### config.mk
export PLATFORM = asap7
export DESIGN_NAME = fp_div_sched
export DESIGN_NICKNAME = d
export VERILOG_FILES = /design/src/rtl/fp_div_sched.sv
export SDC_FILE = /design/constraint.sdc
export NUM_CORES = 1
export LEC_CHECK = 0
export BUFFER_PORTS_ARGS = -buffer_cell BUFx4_ASAP7_75t_R
export CORE_ASPECT_RATIO = 0.75
export CORE_MARGIN = 1.2
export CORE_UTILIZATION = 55
export CORNER = BC
export DETAILED_ROUTE_END_ITERATION = 10
export PLACE_DENSITY = 0.8
export SYNTH_ARGS = -nofsm -noshare
export SYNTH_HDL_FRONTEND = slang
export SYNTH_SLANG_ARGS = --single-unit
export TNS_END_PERCENT = 20
### constraint.sdc
# times in ps, capacitances in fF
create_clock -name clk -period 350 [get_ports clk]
set_clock_uncertainty 10 [all_clocks]
set_input_delay 0 -clock clk [delete_from_list [all_inputs] [get_ports clk]]
set_output_delay 0 -clock clk [all_outputs]
set_load 5 [all_outputs]
### src/rtl/fp_div_sched.sv
// fp_div_sched: shared iterative single-precision divider serving two requesters.
//
// Ports
//   clk, rst                 clock, synchronous active-high reset
//   req{0,1}_valid/_ready    per-requester handshake (accept on valid && ready)
//   req{0,1}_in1, _in2       IEEE-754 dividend / divisor
//   res_valid/res_ready      result handshake (consume on valid && ready)
//   res_out, res_id          quotient {sign,exp,mantissa} and owning requester
//
// One operation is in flight at a time. The acceptance edge loads DIVIDE.
// DIVIDE lasts 25 cycles (one quotient bit each), NORM lasts 1 cycle, and DONE
// holds the result. Counting the acceptance edge as the first, res_valid rises
// after the 27th edge. Results are truncated, and no rounding is applied.
//
// Optional build macro FP_DIV_SPECIAL_EN: a zero-exponent divisor gives signed
// infinity, and a zero-exponent dividend gives signed zero. Both go straight to
// DONE on the acceptance edge, so the latency is 1.

module fp_div_sched (
  input  logic        clk,
  input  logic        rst,
  input  logic        req0_valid,
  input  logic        req1_valid,
  input  logic [31:0] req0_in1,
  input  logic [31:0] req0_in2,
  input  logic [31:0] req1_in1,
  input  logic [31:0] req1_in2,
  output logic        req0_ready,
  output logic        req1_ready,
  output logic        res_valid,
  output logic [31:0] res_out,
  output logic        res_id,
  input  logic        res_ready
);

  typedef enum logic [1:0] {StIdle, StDivide, StNorm, StDone} state_e;

  state_e      state_q, state_d;
  logic        last_grant_q;
  logic        owner_q;
  logic        sign_q;
  logic [7:0]  exp_q;
  logic [24:0] rem_q;
  logic [23:0] m2_q;
  logic [24:0] quo_q;
  logic [4:0]  cnt_q;
  logic [31:0] res_q;

  logic        grant;
  logic        accept;
  logic [31:0] op1, op2;
  logic        op_sign;
  logic        ge;
  logic [23:0] rem_diff;
  logic [24:0] rem_next;
  logic        special;
  logic [31:0] special_res;

  // Arbiter: a lone requester wins, and contention goes to whoever lost last time.
  always_comb begin
    grant = 1'b0;
    if (req0_valid && req1_valid) begin
      grant = ~last_grant_q;
    end else if (req1_valid) begin
      grant = 1'b1;
    end
  end

  assign req0_ready = !rst && (state_q == StIdle) && !grant;
  assign req1_ready = !rst && (state_q == StIdle) && grant;
  assign accept     = (req0_valid && req0_ready) || (req1_valid && req1_ready);

  assign op1     = grant ? req1_in1 : req0_in1;
  assign op2     = grant ? req1_in2 : req0_in2;
  assign op_sign = op1[31] ^ op2[31];

`ifdef FP_DIV_SPECIAL_EN
  assign special     = (op2[30:23] == 8'd0) || (op1[30:23] == 8'd0);
  assign special_res = (op2[30:23] == 8'd0) ? {op_sign, 8'hff, 23'h0} : {op_sign, 31'h0};
`else
  assign special     = 1'b0;
  assign special_res = 32'h0;
`endif

  // Restoring step. The remainder stays below 2*m2, so the shift never drops a set bit.
  // When ge, the difference is below m2 and fits in 24 bits.
  assign ge       = rem_q >= {1'b0, m2_q};
  assign rem_diff = rem_q[23:0] - m2_q;
  assign rem_next = ge ? {rem_diff, 1'b0} : {rem_q[23:0], 1'b0};

  always_ff @(posedge clk) begin
    if (rst) begin
      state_q <= StIdle;
    end else begin
      state_q <= state_d;
    end
  end

  always_comb begin
    state_d = state_q;
    unique case (state_q)
      StIdle:   if (accept) state_d = special ? StDone : StDivide;
      StDivide: if (cnt_q == 5'd24) state_d = StNorm;
      StNorm:   state_d = StDone;
      StDone:   if (res_ready) state_d = StIdle;
      default:  state_d = StIdle;
    endcase
  end

  always_ff @(posedge clk) begin
    if (rst) begin
      last_grant_q <= 1'b1;
      owner_q      <= 1'b0;
      sign_q       <= 1'b0;
      exp_q        <= 8'd0;
      rem_q        <= 25'd0;
      m2_q         <= 24'd0;
      quo_q        <= 25'd0;
      cnt_q        <= 5'd0;
      res_q        <= 32'd0;
    end else begin
      unique case (state_q)
        StIdle: begin
          if (accept) begin
            last_grant_q <= grant;
            owner_q      <= grant;
            sign_q       <= op_sign;
            exp_q        <= op1[30:23] - op2[30:23] + 8'd127;
            rem_q        <= {2'b01, op1[22:0]};
            m2_q         <= {1'b1, op2[22:0]};
            quo_q        <= 25'd0;
            cnt_q        <= 5'd0;
            if (special) res_q <= special_res;
          end
        end
        StDivide: begin
          rem_q <= rem_next;
          quo_q <= {quo_q[23:0], ge};
          cnt_q <= cnt_q + 5'd1;
        end
        StNorm: begin
          cnt_q <= 5'd0;
          if (quo_q[24]) begin
            res_q <= {sign_q, exp_q, quo_q[23:1]};
          end else begin
            res_q <= {sign_q, exp_q - 8'd1, quo_q[22:0]};
          end
        end
        default: ;
      endcase
    end
  end

  assign res_valid = !rst && (state_q == StDone);
  assign res_out   = res_q;
  assign res_id    = owner_q;

endmodule

# Yosys cells after proc, flatten, opt, wreduce, memory -nomap -nowiden
# Index checks and enable logic that the tools add are counted.
# word_totals
regBits	124
in_bits	133
output_inout_bits	36
word_cells	58
# classes
n_addsub	5
order_cmp	1
n_eq_ne	7
muxes	16
bitwise_logic	2
reduce_logical	17
# op_table
op	n
case mux 25 bit (2 select lines)	2
two-way mux 25 bit	3
two-way mux 32 bit	2
two-way mux 31 bit	1
greater-or-equal comparator 25 x 24 -> 1 bit	1
subtractor 24 bit	1
case mux 5 bit (3 select lines)	1
adder 8 x 7 -> 8 bit (second input constant)	1
case mux 2 bit (4 select lines)	1
subtractor 8 x 1 -> 8 bit (second input constant)	1
subtractor 8 bit	1
logical AND 1 bit	7
two-way mux 2 bit	3
!= test 2 bit (second input constant)	3
AND reduction 2 bit	3
adder 5 x 1 -> 5 bit (second input constant)	1
equality test 5 bit (second input constant)	1
two-way mux 5 bit	1
equality test 2 bit (second input constant)	2
AND reduction 3 bit	1
nonzero test 3 bit	1
equality test 2 x 1 -> 1 bit (second input constant)	1
logical NOT 1 bit	2
logical NOT 2 bit	1
5 further kinds	6

# Longest topological paths before layout
# Gate-level depths: netlist of run 1.
# depth
word_depth	8
depth_mapped	12
ltp_nobuf	11

# Worst setup path after synthesis of run 1
# No wires, ideal clock.
# synth_path
path_type	reg-to-reg
from	reg rem_q[5]
to	reg rem_q[2]
setup_ps	15.2
arrival_time_ps	248.8
required_ps	324.8
slack_ps	76.0
path_stages_with_launch	12
n_path_buf	2
synth_period_minus_slack_ps	274.0
cell_sequence	DFFHQNx1 INVx2 OA211x2 OR4x1 NOR2x1 AO211x2 AND2x4 OA21x2 BUFx6f BUFx12f AND2x2 OA31x2
# synth_via
elab_chain_len	3
# synth_rtl
element	line	rtl
start, declared	43	logic [24:0] rem_q;
start signal, assigned	129	rem_q <= {2'b01, op1[22:0]};
start signal, assigned	137	rem_q <= rem_next;
greater-or-equal comparator 25 x 24 -> 1 bit	87	assign ge = rem_q >= {1'b0, m2_q};
two-way mux 25 bit	89	assign rem_next = ge ? {rem_diff, 1'b0} : {rem_q[23:0], 1'b0};
case mux 25 bit (2 select lines)	122	unique case (state_q)
# Every way passes these cells.
# A chain may end at the register's enable or synchronous reset.

# Worst setup path in the final report of run 1
# layout_path
from	reg last_grant_q
to	reg exp_q[7]
# layout_via
elab_chain_len	7
word_cells_on_any_way	13
classes_between	2 x add/sub; 3 x mux; 1 x bitwise; 7 x reduce/logical
# layout_rtl
element	line	rtl
start, declared	39	logic last_grant_q;
start signal, assigned	125	last_grant_q <= grant;
inverter 1 bit *	63	grant = ~last_grant_q;
two-way mux 1 bit *	62	if (req0_valid && req1_valid) begin
parallel branches: the longest is 5 deep, another holds subtractor 8 bit	--	
end signal, assigned	128	exp_q <= op1[30:23] - op2[30:23] + 8'd127;
end, declared	42	logic [7:0] exp_q;
# Mark *: on every way between the ends.

==> summary.txt, run 1 <==
Run status
  • Run status: completed

Power
  • Sequential share of power: 26.9%
  • Total power: 0.002417 W
  • Sw Pwr: 0.0008132 W
  • Clock power frac: between 20 and 30%
  • Pwr Density: 13720 nW/µm²
  • Leak Pwr: roughly 120 nW
  • Internal power: 0.001604 W
  • Worst VDD drop: 0.005236 V
  • Switching Fraction: ~34%
  • Comb pwr share: 43.6%

CTS
  • Total CTS buffers: 17
  • Clk Latency, worst-skew pair: roughly 63 ps
  • Post-cts sizing count: 0
  • Reg clk slew, reported paths: 12 ps
  • Number of setup buffers added after CTS: 0
  • CTS Sinks: between 100 and 150
  • Clock Path Buffers: 2
  • Hold_buf cts: 255
  • CTS H-tree lvls: 4
  • TritonCTS clock tree: built
  • Root Buffer: BUFx4

STA
  • Fin crit share: slightly below 90%
  • TNS Setup: 0 ps
  • Relative slew slack: around 47%
  • Least-Margin Pin Slew: roughly 170 ps
  • RSZ-0062 raised after global routing: false
  • Hold Slack: 0.7852 ps
  • Final setup vio count: 0
  • Minimum clock period after layout: approximately 310 ps
  • FMAX: ~3300 MHz
  • Final worst slack: around 44 ps
  • Slew Limit Fails: 0
  • Fin. Hold Viols: 0

Logic synthesis
  • Ys async rst share: 0%
  • Synth warnings: 1
  • Yosys top cell area share: 26.89%
  • Synth Cell Area: approximately 130 µm²
  • Ranking of synthesized cells by area: DFFHQNx1 (27%), AND2x2 (7.3%), XNOR2x2 (6.8%), OA211x2 (6.7%), OR3x1 (4.9%)
  • Cells after Synth: ~1100
  • Most used flip-flop cell after synthesis: DFFHQNx1
  • Synth area leader: DFFHQNx1
  • Seq/Total Area, Yosys: a little over a quarter
  • Yosys reg bits: approximately 120
  • Yosys cell types: slightly below 50
  • Avg Synthesized Cell Area: approximately 0.12 µm²
  • Synth Net Count: 1220

Setup path
  • Worst setup SP type: register
  • Crit Path Class: register to register
  • Worst Setup End Kind: register
  • CP required: around 390 ps
  • CP Max Fanout: 11
  • CP arrival: about 350 ps
  • Flop2flop setup slack: approximately 44 ps
  • Reg2reg start: last_grant_q
  • R2r endpoint: exp_q[7]
  • Worst-case reg-to-reg path depth: 12

GRT
  • Grt ovf: 0
  • Vias in the first global route: 11100
  • First-pass GRT wire length: ~5400 µm
  • Pin count of the biggest net entering global routing: 64
  • Tot GR Track Use: about an eighth

Floorplanning
  • FP Rows: 49
  • Initial Util: a little under three fifths
  • Die W: 20.46 µm
  • Core area: around 240 µm²
  • Die H: 15.94 µm
  • Die area: between 300 and 400 µm²
  • Num ports: 169

Placement
  • DPL Wire Length: roughly 2300 µm
  • Placed cell count: roughly 1300
  • Place WS: about 50 ps
  • PortBufs: around 170
  • GP Congestion: slightly above 0.6

Min path
  • HP Class: input port to register
  • Worst hold endpoint: rem_q[22]
  • WHS Path Cells: 7
  • Hold path startpoint: req0_in1[22]

Detailed routing
  • WL/cell: ~2.2 µm
  • First-pass DRT Iterations: 4
  • Mean number of vias per cell: between 7 and 8
  • Initial DRC Count: between 200 and 300
  • ANT nets after route: 0
  • Residual DRC count: 0
  • Via count: between 10000 and 15000
  • Final wirelength: between 3000 and 4000 µm

Cells and area
  • # nets final: 1609
  • Commonest cells after routing, fill and taps aside: BUFx2 (255), BUFx4 (169), DFFHQNx1 (124)
  • Area grow syn2layout: 31.03%
  • Most common library cell in the layout ignoring fill and taps: BUFx2
  • ANT cells: 0
  • Layout Cells excl Fill: about 1600
  • Share of cells above drive strength 1: 59.18%

Job
  • Max_cap viols: 0
worst max-delay path, cell delays in order, from the launching register on:
cell and delay [ps]:
DFFHQNx1 49, OA21x2 34, OR3x1 26, BUFx2 16, NAND2x1 7, BUFx2 16, FAx1 16, AO221x1 30
AO222x2 31, NAND2x1 11, XNOR2x2 26, OAI21x1 8, BUFx2 17
cell families after synthesis:
kind of cell | after synthesis | synth area share, %
AND/OR/NAND/NOR | 364 | 24.91
AO/OA/AOI/OAI | 340 | 30.17
buffers and inverters | 171 | 7.893
flip-flops | 124 | 26.89
XOR/XNOR | 75 | 8.956
adder cells (fa/ha/maj) | 11 | 1.182
flip-flops by register name, summed over array words and instances (netlist names):
| name | flops |
|---|---|
| m2_q | 24 |
| quo_q | 25 |
| exp_q | 8 |
| sign_q | 1 |
| last_grant_q | 1 |
| rem_q | 25 |
| res_id | 1 |
| res_out | 32 |
| state_q | 2 |
| cnt_q | 5 |
final cells by class:
type	instances	area [µm²]
multi-input cells	790	87.70
fillers	1137	61.70
repair buffers	446	37.81
flip-flops and latches	124	36.16
clock buffers	21	4.913
inverters	95	4.228
well taps	98	2.858
clock inverters	11	2.537
metrics by stage:
step / instance area, µm² / utilization, %
after floorplan: 134.5 / -
after global placement: 150.2 / 63.12
after detailed placement: 150.2 / 63.12
after CTS: 176.2 / 74.06
after global routing: 176.2 / 74.06
final: 176.2 / 74.06
metal layers:
metal	track usage [%]	vias to the layer above	wire length, µm
M7	0	-	0
M6	0	0	0
M5	2.757	0	110
M4	5.036	123	474
M3	25.03	864	1597
M2	29.76	6309	1267
M1	-	4572	-
power by group through the flow:
stage	clock network (W)	logic (W)	registers [W]
6_report	0.000714	0.00105	0.000650
5_1_grt	0.000733	0.00109	0.000652
4_1_cts	0.000716	0.00104	0.000649
3_5_place_dp	0	0.000951	0.000665
3_3_place_gp	0	0.000944	0.000664
2_1_floorplan	0	0.000863	0.000656
worst max path at each step:
stage | slack [ps] | cells after the start | to | startpoint
final | 44 | 12 | exp_q[7] | last_grant_q
after global routing | 36 | 12 | exp_q[7] | last_grant_q
after CTS | 47 | 10 | exp_q[6] | last_grant_q
after detailed placement | 50 | 10 | rem_q[2] | rem_q[5]
after global placement | 53 | 10 | rem_q[2] | rem_q[5]
after floorplan | 76 | 11 | rem_q[2] | rem_q[5]
synth_stat cells (2+ instances only):
library cell and n:
OA21x2 51, AOI21x1 30, OR3x1 76, AO221x1 5
OA31x2 4, XOR2x2 17, NAND2x1 31, OA211x2 77
BUFx6f 4, BUFx4f 2, OR3x2 8, OR4x1 14
AND4x1 9, NAND3x1 4, FAx1 2, OAI22x1 26
OAI21x1 37, BUFx12f 2, AO22x1 6, MAJx2 9
AO32x1 4, AND2x2 112, NOR2x1 13, AOI211x1 24
AND3x1 30, BUFx2 62, AND2x4 2, INVx2 3
NOR3x1 10, AO21x1 64, AOI22x1 3, OR2x2 53
XNOR2x2 57, INVx1 91, DFFHQNx1 124, BUFx3 6
(Power assumes the default switching activity.)
==> inputs of run 2 (changes only) <==
- CORE_UTILIZATION: 55 -> 24
- PLACE_DENSITY: 0.8 -> 0.43
==> run 2 against run 1 <==
Against the previous run:
- flip-flop and latch count stayed put
- via count is 3.1% lower
- cell count is 5.0% higher
- maximum frequency is 1.6% higher
- die area is 110% higher
- critical path type unchanged
- largest cell class unchanged
==> summary.txt, run 2 (synthesized netlist as in run 1, its figures left out) <==
Run status
  • Run status: completed

Floorplanning
  • Initial Util: 24.35% (-32 points)
  • FP Rows: 75 (+53%)
  • Die area: 680.8 µm² (+110%)
  • Core area: 552.2 µm² (+130%)
  • Die W: 29.73 µm (+45%)
  • Num ports: 169 (unchanged)
  • Die H: 22.90 µm (+44%)

CTS
  • Clk Latency, worst-skew pair: 62 ps (about the same)
  • Clock Path Buffers: 2 (unchanged)
  • TritonCTS clock tree: built
  • Number of setup buffers added after CTS: 0 (unchanged)
  • Root Buffer: BUFx8
  • CTS H-tree lvls: 4 (unchanged)
  • CTS Sinks: 124 (unchanged)
  • Reg clk slew, reported paths: 9 ps (-3 ps)
  • Total CTS buffers: 17 (unchanged)

Setup path
  • Worst-case reg-to-reg path depth: 11 (-1)
  • Worst path cell trace: INVx1 > AND2x2 > AO221x1 > OA211x2 > AOI221x1 > AND2x4 > OA21x2 > BUFx6f > OA211x2 > AOI211x1 > BUFx2
  • CP required: 393 ps (about the same)
  • R2r endpoint: rem_q[10]
  • Flop2flop setup slack: 49 ps (+5 ps)
  • CP Max Fanout: 35 (+24)
  • CP arrival: 344 ps (-5 ps)
  • Crit Path Class: register to register
  • Worst setup SP type: register
  • Worst Setup End Kind: register
  • Most frequent CP cell: OA211x2
  • Reg2reg start: rem_q[12]
  • CP max stage cell: DFFHQNx1
  • Slowest stage delay, CP: 47 ps (-2 ps)

Power
  • Internal power: 0.001728 W (+7.7%)
  • Sequential share of power: 25.5% (-1.4 points)
  • Leak Pwr: 122.0 nW (+0.79%)
  • Pwr Density: 14340 nW/µm² (+4.5%)
  • Sw Pwr: 0.0008285 W (+1.9%)
  • Switching Fraction: 32.41% (-1.2 points)
  • Total power: 0.002557 W (+5.8%)
  • Comb pwr share: 41.1% (-2.5 points)
  • Clock power frac: 33.4% (+3.9 points)
  • Worst VDD drop: 0.005898 V (+13%)

Detailed routing
  • Final wirelength: 3851 µm (+12%)
  • Initial DRC Count: 165 (-42%)
  • WL/cell: 2.314 µm (+6.4%)
  • First-pass DRT Iterations: 3 (-1)
  • Mean number of vias per cell: 6.912 (-7.7%)
  • Via count: 11500 (-3.1%)
  • ANT nets after route: 0 (unchanged)
  • Residual DRC count: 0 (unchanged)

STA
  • FMAX: 3326 MHz (+1.6%)
  • Final setup vio count: 0 (unchanged)
  • RSZ-0062 raised after global routing: false
  • Slew Limit Fails: 0 (unchanged)
  • Fin crit share: 85.90% (-1.4 points)
  • Least-Margin Pin Slew: 135.7 ps (-35.00 ps)
  • Minimum clock period after layout: 300.7 ps (-4.862 ps)
  • TNS Setup: 0 ps (unchanged)
  • Hold Slack: 2.449 ps (+1.664 ps)
  • Fin. Hold Viols: 0 (unchanged)
  • Relative slew slack: 57.60% (+11 points)

Cells and area
  • # nets final: 1598 (-0.68%)
  • Most common library cell in the layout ignoring fill and taps: BUFx2
  • ANT cells: 0 (unchanged)
  • Fillers: 2730 (+140%)
  • Share of cells above drive strength 1: 58.88% (-0.30 points)
  • Core Util, Final: 32.29% (-42 points)
  • Largest register FFs: 32 (unchanged)
  • Area grow syn2layout: 32.60%
  • Commonest cells after routing, fill and taps aside: BUFx2 (250), BUFx4 (168), DFFHQNx1 (124)

Min path
  • Hold path startpoint: req0_in1[19]
  • Worst hold endpoint: rem_q[19]
  • WHS Path Cells: 5 (-2)
  • HP Class: input port to register

Placement
  • DPL Wire Length: 2711 µm (+19%)
  • PortBufs: 168 (unchanged)
  • GP Congestion: 0.5494 (-10%)

GRT
  • Grt ovf: 0 (unchanged)
  • Pin count of the biggest net entering global routing: 64 (unchanged)
  • Vias in the first global route: 10990 (-1.0%)
  • Tot GR Track Use: 6.793% (-6.1 points)
  • First-pass GRT wire length: 5878 µm (+8.5%)

Job
  • Max_cap viols: 0 (unchanged)
## run 2: how the worst max path moves through the flow
stage                       from         to  slack (ps)  cells past startpoint
global placement        m2_q[20]  rem_q[17]          56                     10
global route        last_grant_q  rem_q[10]          42                      9
CTS                 last_grant_q   exp_q[7]          48                     11
detailed placement      m2_q[20]  rem_q[17]          53                     10
floorplan               rem_q[5]   rem_q[2]          76                     11
finish                 rem_q[12]  rem_q[10]          49                     11
## run 2: power by group through the flow
stage          Combinational [W]  Clock [W]  Sequential, W
6_report                 0.00105   0.000854       0.000652
3_3_place_gp            0.000969          0       0.000667
2_1_floorplan           0.000863          0       0.000656
3_5_place_dp            0.000966          0       0.000666
5_1_grt                  0.00110   0.000885       0.000655
4_1_cts                  0.00105   0.000866       0.000652
## run 2: worst max-delay path, delay by kind of cell, from the launching register on
| kind | cells | cell delay [ps] |
|---|---|---|
| AOI/OAI and AO/OA | 6 | 126 |
| buffers and inverters | 3 | 59 |
| DFF | 1 | 47 |
| and+or+nand+nor | 2 | 42 |
## run 2: layout make-up
class                   instances  area, µm²  share of cell area (%)
multi-input cells             790      87.70                   49.18
repair buffers                435      37.05                   20.78
flip-flops and latches        124      36.16                   20.28
clock buffers                  22      6.605                   3.704
well taps                     188      5.482                   3.074
inverters                      95      4.228                   2.371
clock inverters                10      1.094                  0.6132
## run 2: what timing repair did
item	4_1_cts	5_1_grt
hold buffers	249	0
endpoints found under the hold margin	69	0
resized for setup	0	0
## run 2: per-layer routing
layer / share of wire [%] / global-route usage (%) / wire, µm
M4: 5.8 / 2.269 / 225
M3: 43 / 12.14 / 1670
M7: 0 / 0 / 0
M6: 0.078 / 0.06284 / 3
M5: 3.0 / 1.611 / 116
M2: 48 / 17.23 / 1835
## run 2: through the flow
stage | area, µm² | setup WS, ps | instances
2_1_floorplan | 134.5 | 75.98 | 1085
3_3_place_gp | 152.5 | 56.03 | 1383
3_5_place_dp | 152.5 | 52.91 | 1383
4_1_cts | 178.3 | 48.38 | 1664
5_1_grt | 178.3 | 42.03 | 1664
6_report | 178.3 | 49.35 | 1664
==> inputs of run 3 (changes only) <==
- BUFFER_PORTS_ARGS: -buffer_cell BUFx4_ASAP7_75t_R -> -buffer_cell BUFx3_ASAP7_75t_R
- CORE_MARGIN: 1.2 -> 2
==> run 3 against run 2 <==
Against the previous run:
- power is 4.2% higher
- via count is 2.5% higher
- non-clock buffer count increased by 64
- final area up 1.7%
- die area grew 13%
- register-to-register slack worse by 24 ps
- largest power group unchanged
==> summary.txt, run 3 (synthesized netlist as in run 1, its figures left out) <==
GRT
  • Grt ovf: 0 (unchanged)
  • Tot GR Track Use: 6.459% (-0.33 points)
  • Pin count of the biggest net entering global routing: 64 (unchanged)
  • Vias in the first global route: 11240 (+2.3%)
  • First-pass GRT wire length: 6202 µm (+5.5%)

Cells and area
  • Most common library cell in the layout ignoring fill and taps: BUFx2
  • ANT cells: 0 (unchanged)
  • Largest register FFs: 32 (unchanged)
  • Area grow syn2layout: 34.83%
  • Share of cells above drive strength 1: 60.58% (+1.7 points)
  • # nets final: 1662 (+4.0%)
  • Commonest cells after routing, fill and taps aside: BUFx2 (314), BUFx3 (183), DFFHQNx1 (124)

Floorplanning
  • Initial Util: 24.35% (unchanged)
  • Die area: 767.6 µm² (+13%)
  • Die W: 31.33 µm (+5.4%)
  • Die H: 24.50 µm (+7.0%)
  • Core area: 552.2 µm² (unchanged)
  • FP Rows: 75 (unchanged)
  • Num ports: 169 (unchanged)

Power
  • Pwr Density: 14690 nW/µm² (+2.5%)
  • Worst VDD drop: 0.005353 V (-9.2%)
  • Leak Pwr: 124.4 nW (+2.0%)

STA
  • Relative slew slack: 41.70% (-16 points)
  • Minimum clock period after layout: 324.2 ps (+23.56 ps)
  • Least-Margin Pin Slew: 186.6 ps (+50.86 ps)
  • Fin. Hold Viols: 0 (unchanged)
  • TNS Setup: 0 ps (unchanged)
  • Fin crit share: 92.63% (+6.7 points)
  • FMAX: 3084 MHz (-7.3%)
  • Slew Limit Fails: 0 (unchanged)
  • RSZ-0062 raised after global routing: false
  • Final setup vio count: 0 (unchanged)
  • Final worst slack: 25.79 ps (-23.56 ps)

Min path
  • HP Class: input port to register

CTS
  • Clk Latency, worst-skew pair: 67 ps (+5 ps)
  • TritonCTS clock tree: built
  • Number of setup buffers added after CTS: 0 (unchanged)
  • CTS H-tree lvls: 4 (unchanged)
  • Clock Path Buffers: 2 (unchanged)
  • CTS Sinks: 124 (unchanged)
  • Root Buffer: BUFx8
  • Total CTS buffers: 17 (unchanged)
  • Reg clk slew, reported paths: 11 ps (+2 ps)

Detailed routing
  • Mean number of vias per cell: 6.825 (-1.3%)
  • Residual DRC count: 0 (unchanged)
  • Final wirelength: 4103 µm (+6.5%)
  • ANT nets after route: 0 (unchanged)
  • Via count: 11790 (+2.5%)
  • WL/cell: 2.374 µm (+2.6%)
  • First-pass DRT Iterations: 4 (+1)
  • Initial DRC Count: 179 (+8.5%)

Placement
  • Place WS: 50.71 ps (-2.201 ps)
  • DPL Wire Length: 2843 µm (+4.9%)
  • PortBufs: 168 (unchanged)
  • GP Congestion: 0.5634 (+2.5%)

Setup path
  • CP arrival: 366 ps (+22 ps)
  • CP Max Fanout: 18 (-49%)
  • Buffers and inverters on the worst path: 3 (unchanged)
  • CP max stage cell: DFFHQNx1
  • Worst setup SP type: register
  • Top cell family by delay on the critical path: compound AO/OA/AOI/OAI gates
  • CP required: 392 ps (about the same)
  • Worst path cell trace: OA21x2 > OR3x1 > AO21x1 > INVx1 > FAx1 > AO221x1 > AO222x2 > NAND2x1 > XNOR2x2 > BUFx2 > OAI21x1 > BUFx2
  • Most frequent CP cell: BUFx2
  • Crit Path Class: register to register
  • Slowest stage delay, CP: 48 ps (about the same)
  • Worst Setup End Kind: register

Job
  • Max_cap viols: 0 (unchanged)

Run status
  • Run status: completed
[run 3: cell types whose count changed in the layout (fill, tap and decap cells not counted), sizes merged]
cell | previous run | this run
INV | 104 | 100
BUF | 457 | 525
[run 3: worst paths after layout]
check	cells after the start	startpoint	to	slack [ps]
worst max-delay path	12	last_grant_q	exp_q[7]	26
worst min register to register	1	res_out[20]	res_out[20]	30
worst max register to register	12	last_grant_q	exp_q[7]	26
worst min-delay path	7	req0_in1[24]	exp_q[1]	1
[run 3: area by class of cell]
cell class	instances	area, µm²
Clock buffer	26	7.625
Clock inverter	6	0.8456
Fill cell	2743	370.9
Inverter	95	4.228
Multi-Input combinational cell	790	87.70
Sequential cell	124	36.16
Tap cell	188	5.482
Timing Repair Buffer	499	39.26
[run 3: power by group]
group          switching, W  total [W]  internal (W)
sequential        0.0000527   0.000652      0.000599
clock              0.000298   0.000939      0.000641
combinational      0.000492    0.00107      0.000581
[run 3: per-stage QoR]
stage	instance area, µm²	cells	total power (W)	hold slack (ps)	utilization (%)
floorplan	134.5	1085	0.001518	-5.910	-
global placement	150.0	1383	0.001631	6.180	27.17
detailed placement	150.0	1383	0.001627	6.277	27.17
CTS	179.2	1699	0.002667	-24.31	32.45
global route	181.3	1728	0.002749	0.2135	32.83
finish	181.3	1728	0.002664	1.470	32.83
[run 3: worst reg2reg max path: cells and delay by family, from the launching register on]
kind	cells	stage delay, ps
xor gates and xnor gates	1	25
DFF	1	48
adders and majority gates	1	18
AOI/OAI and AO/OA	5	127
buffers and inverters	3	41
and+or+nand+nor	2	41
[run 3: per-layer routing]
| layer | GRT usage [%] | up-vias | wire [µm] |
|---|---|---|---|
| M1 | - | 4678 | - |
| M2 | 15.99 | 6435 | 1857 |
| M3 | 11.45 | 546 | 1754 |
| M4 | 2.295 | 135 | 316 |
| M5 | 1.947 | 0 | 174 |
| M6 | 0 | 0 | 0 |
| M7 | 0 | - | 0 |
[run 3: repair_timing]
action,CTS,global route
setup endpoints to repair,0,0
hold buffers,284,29
resized for setup,0,0
endpoints found under the hold margin,61,13
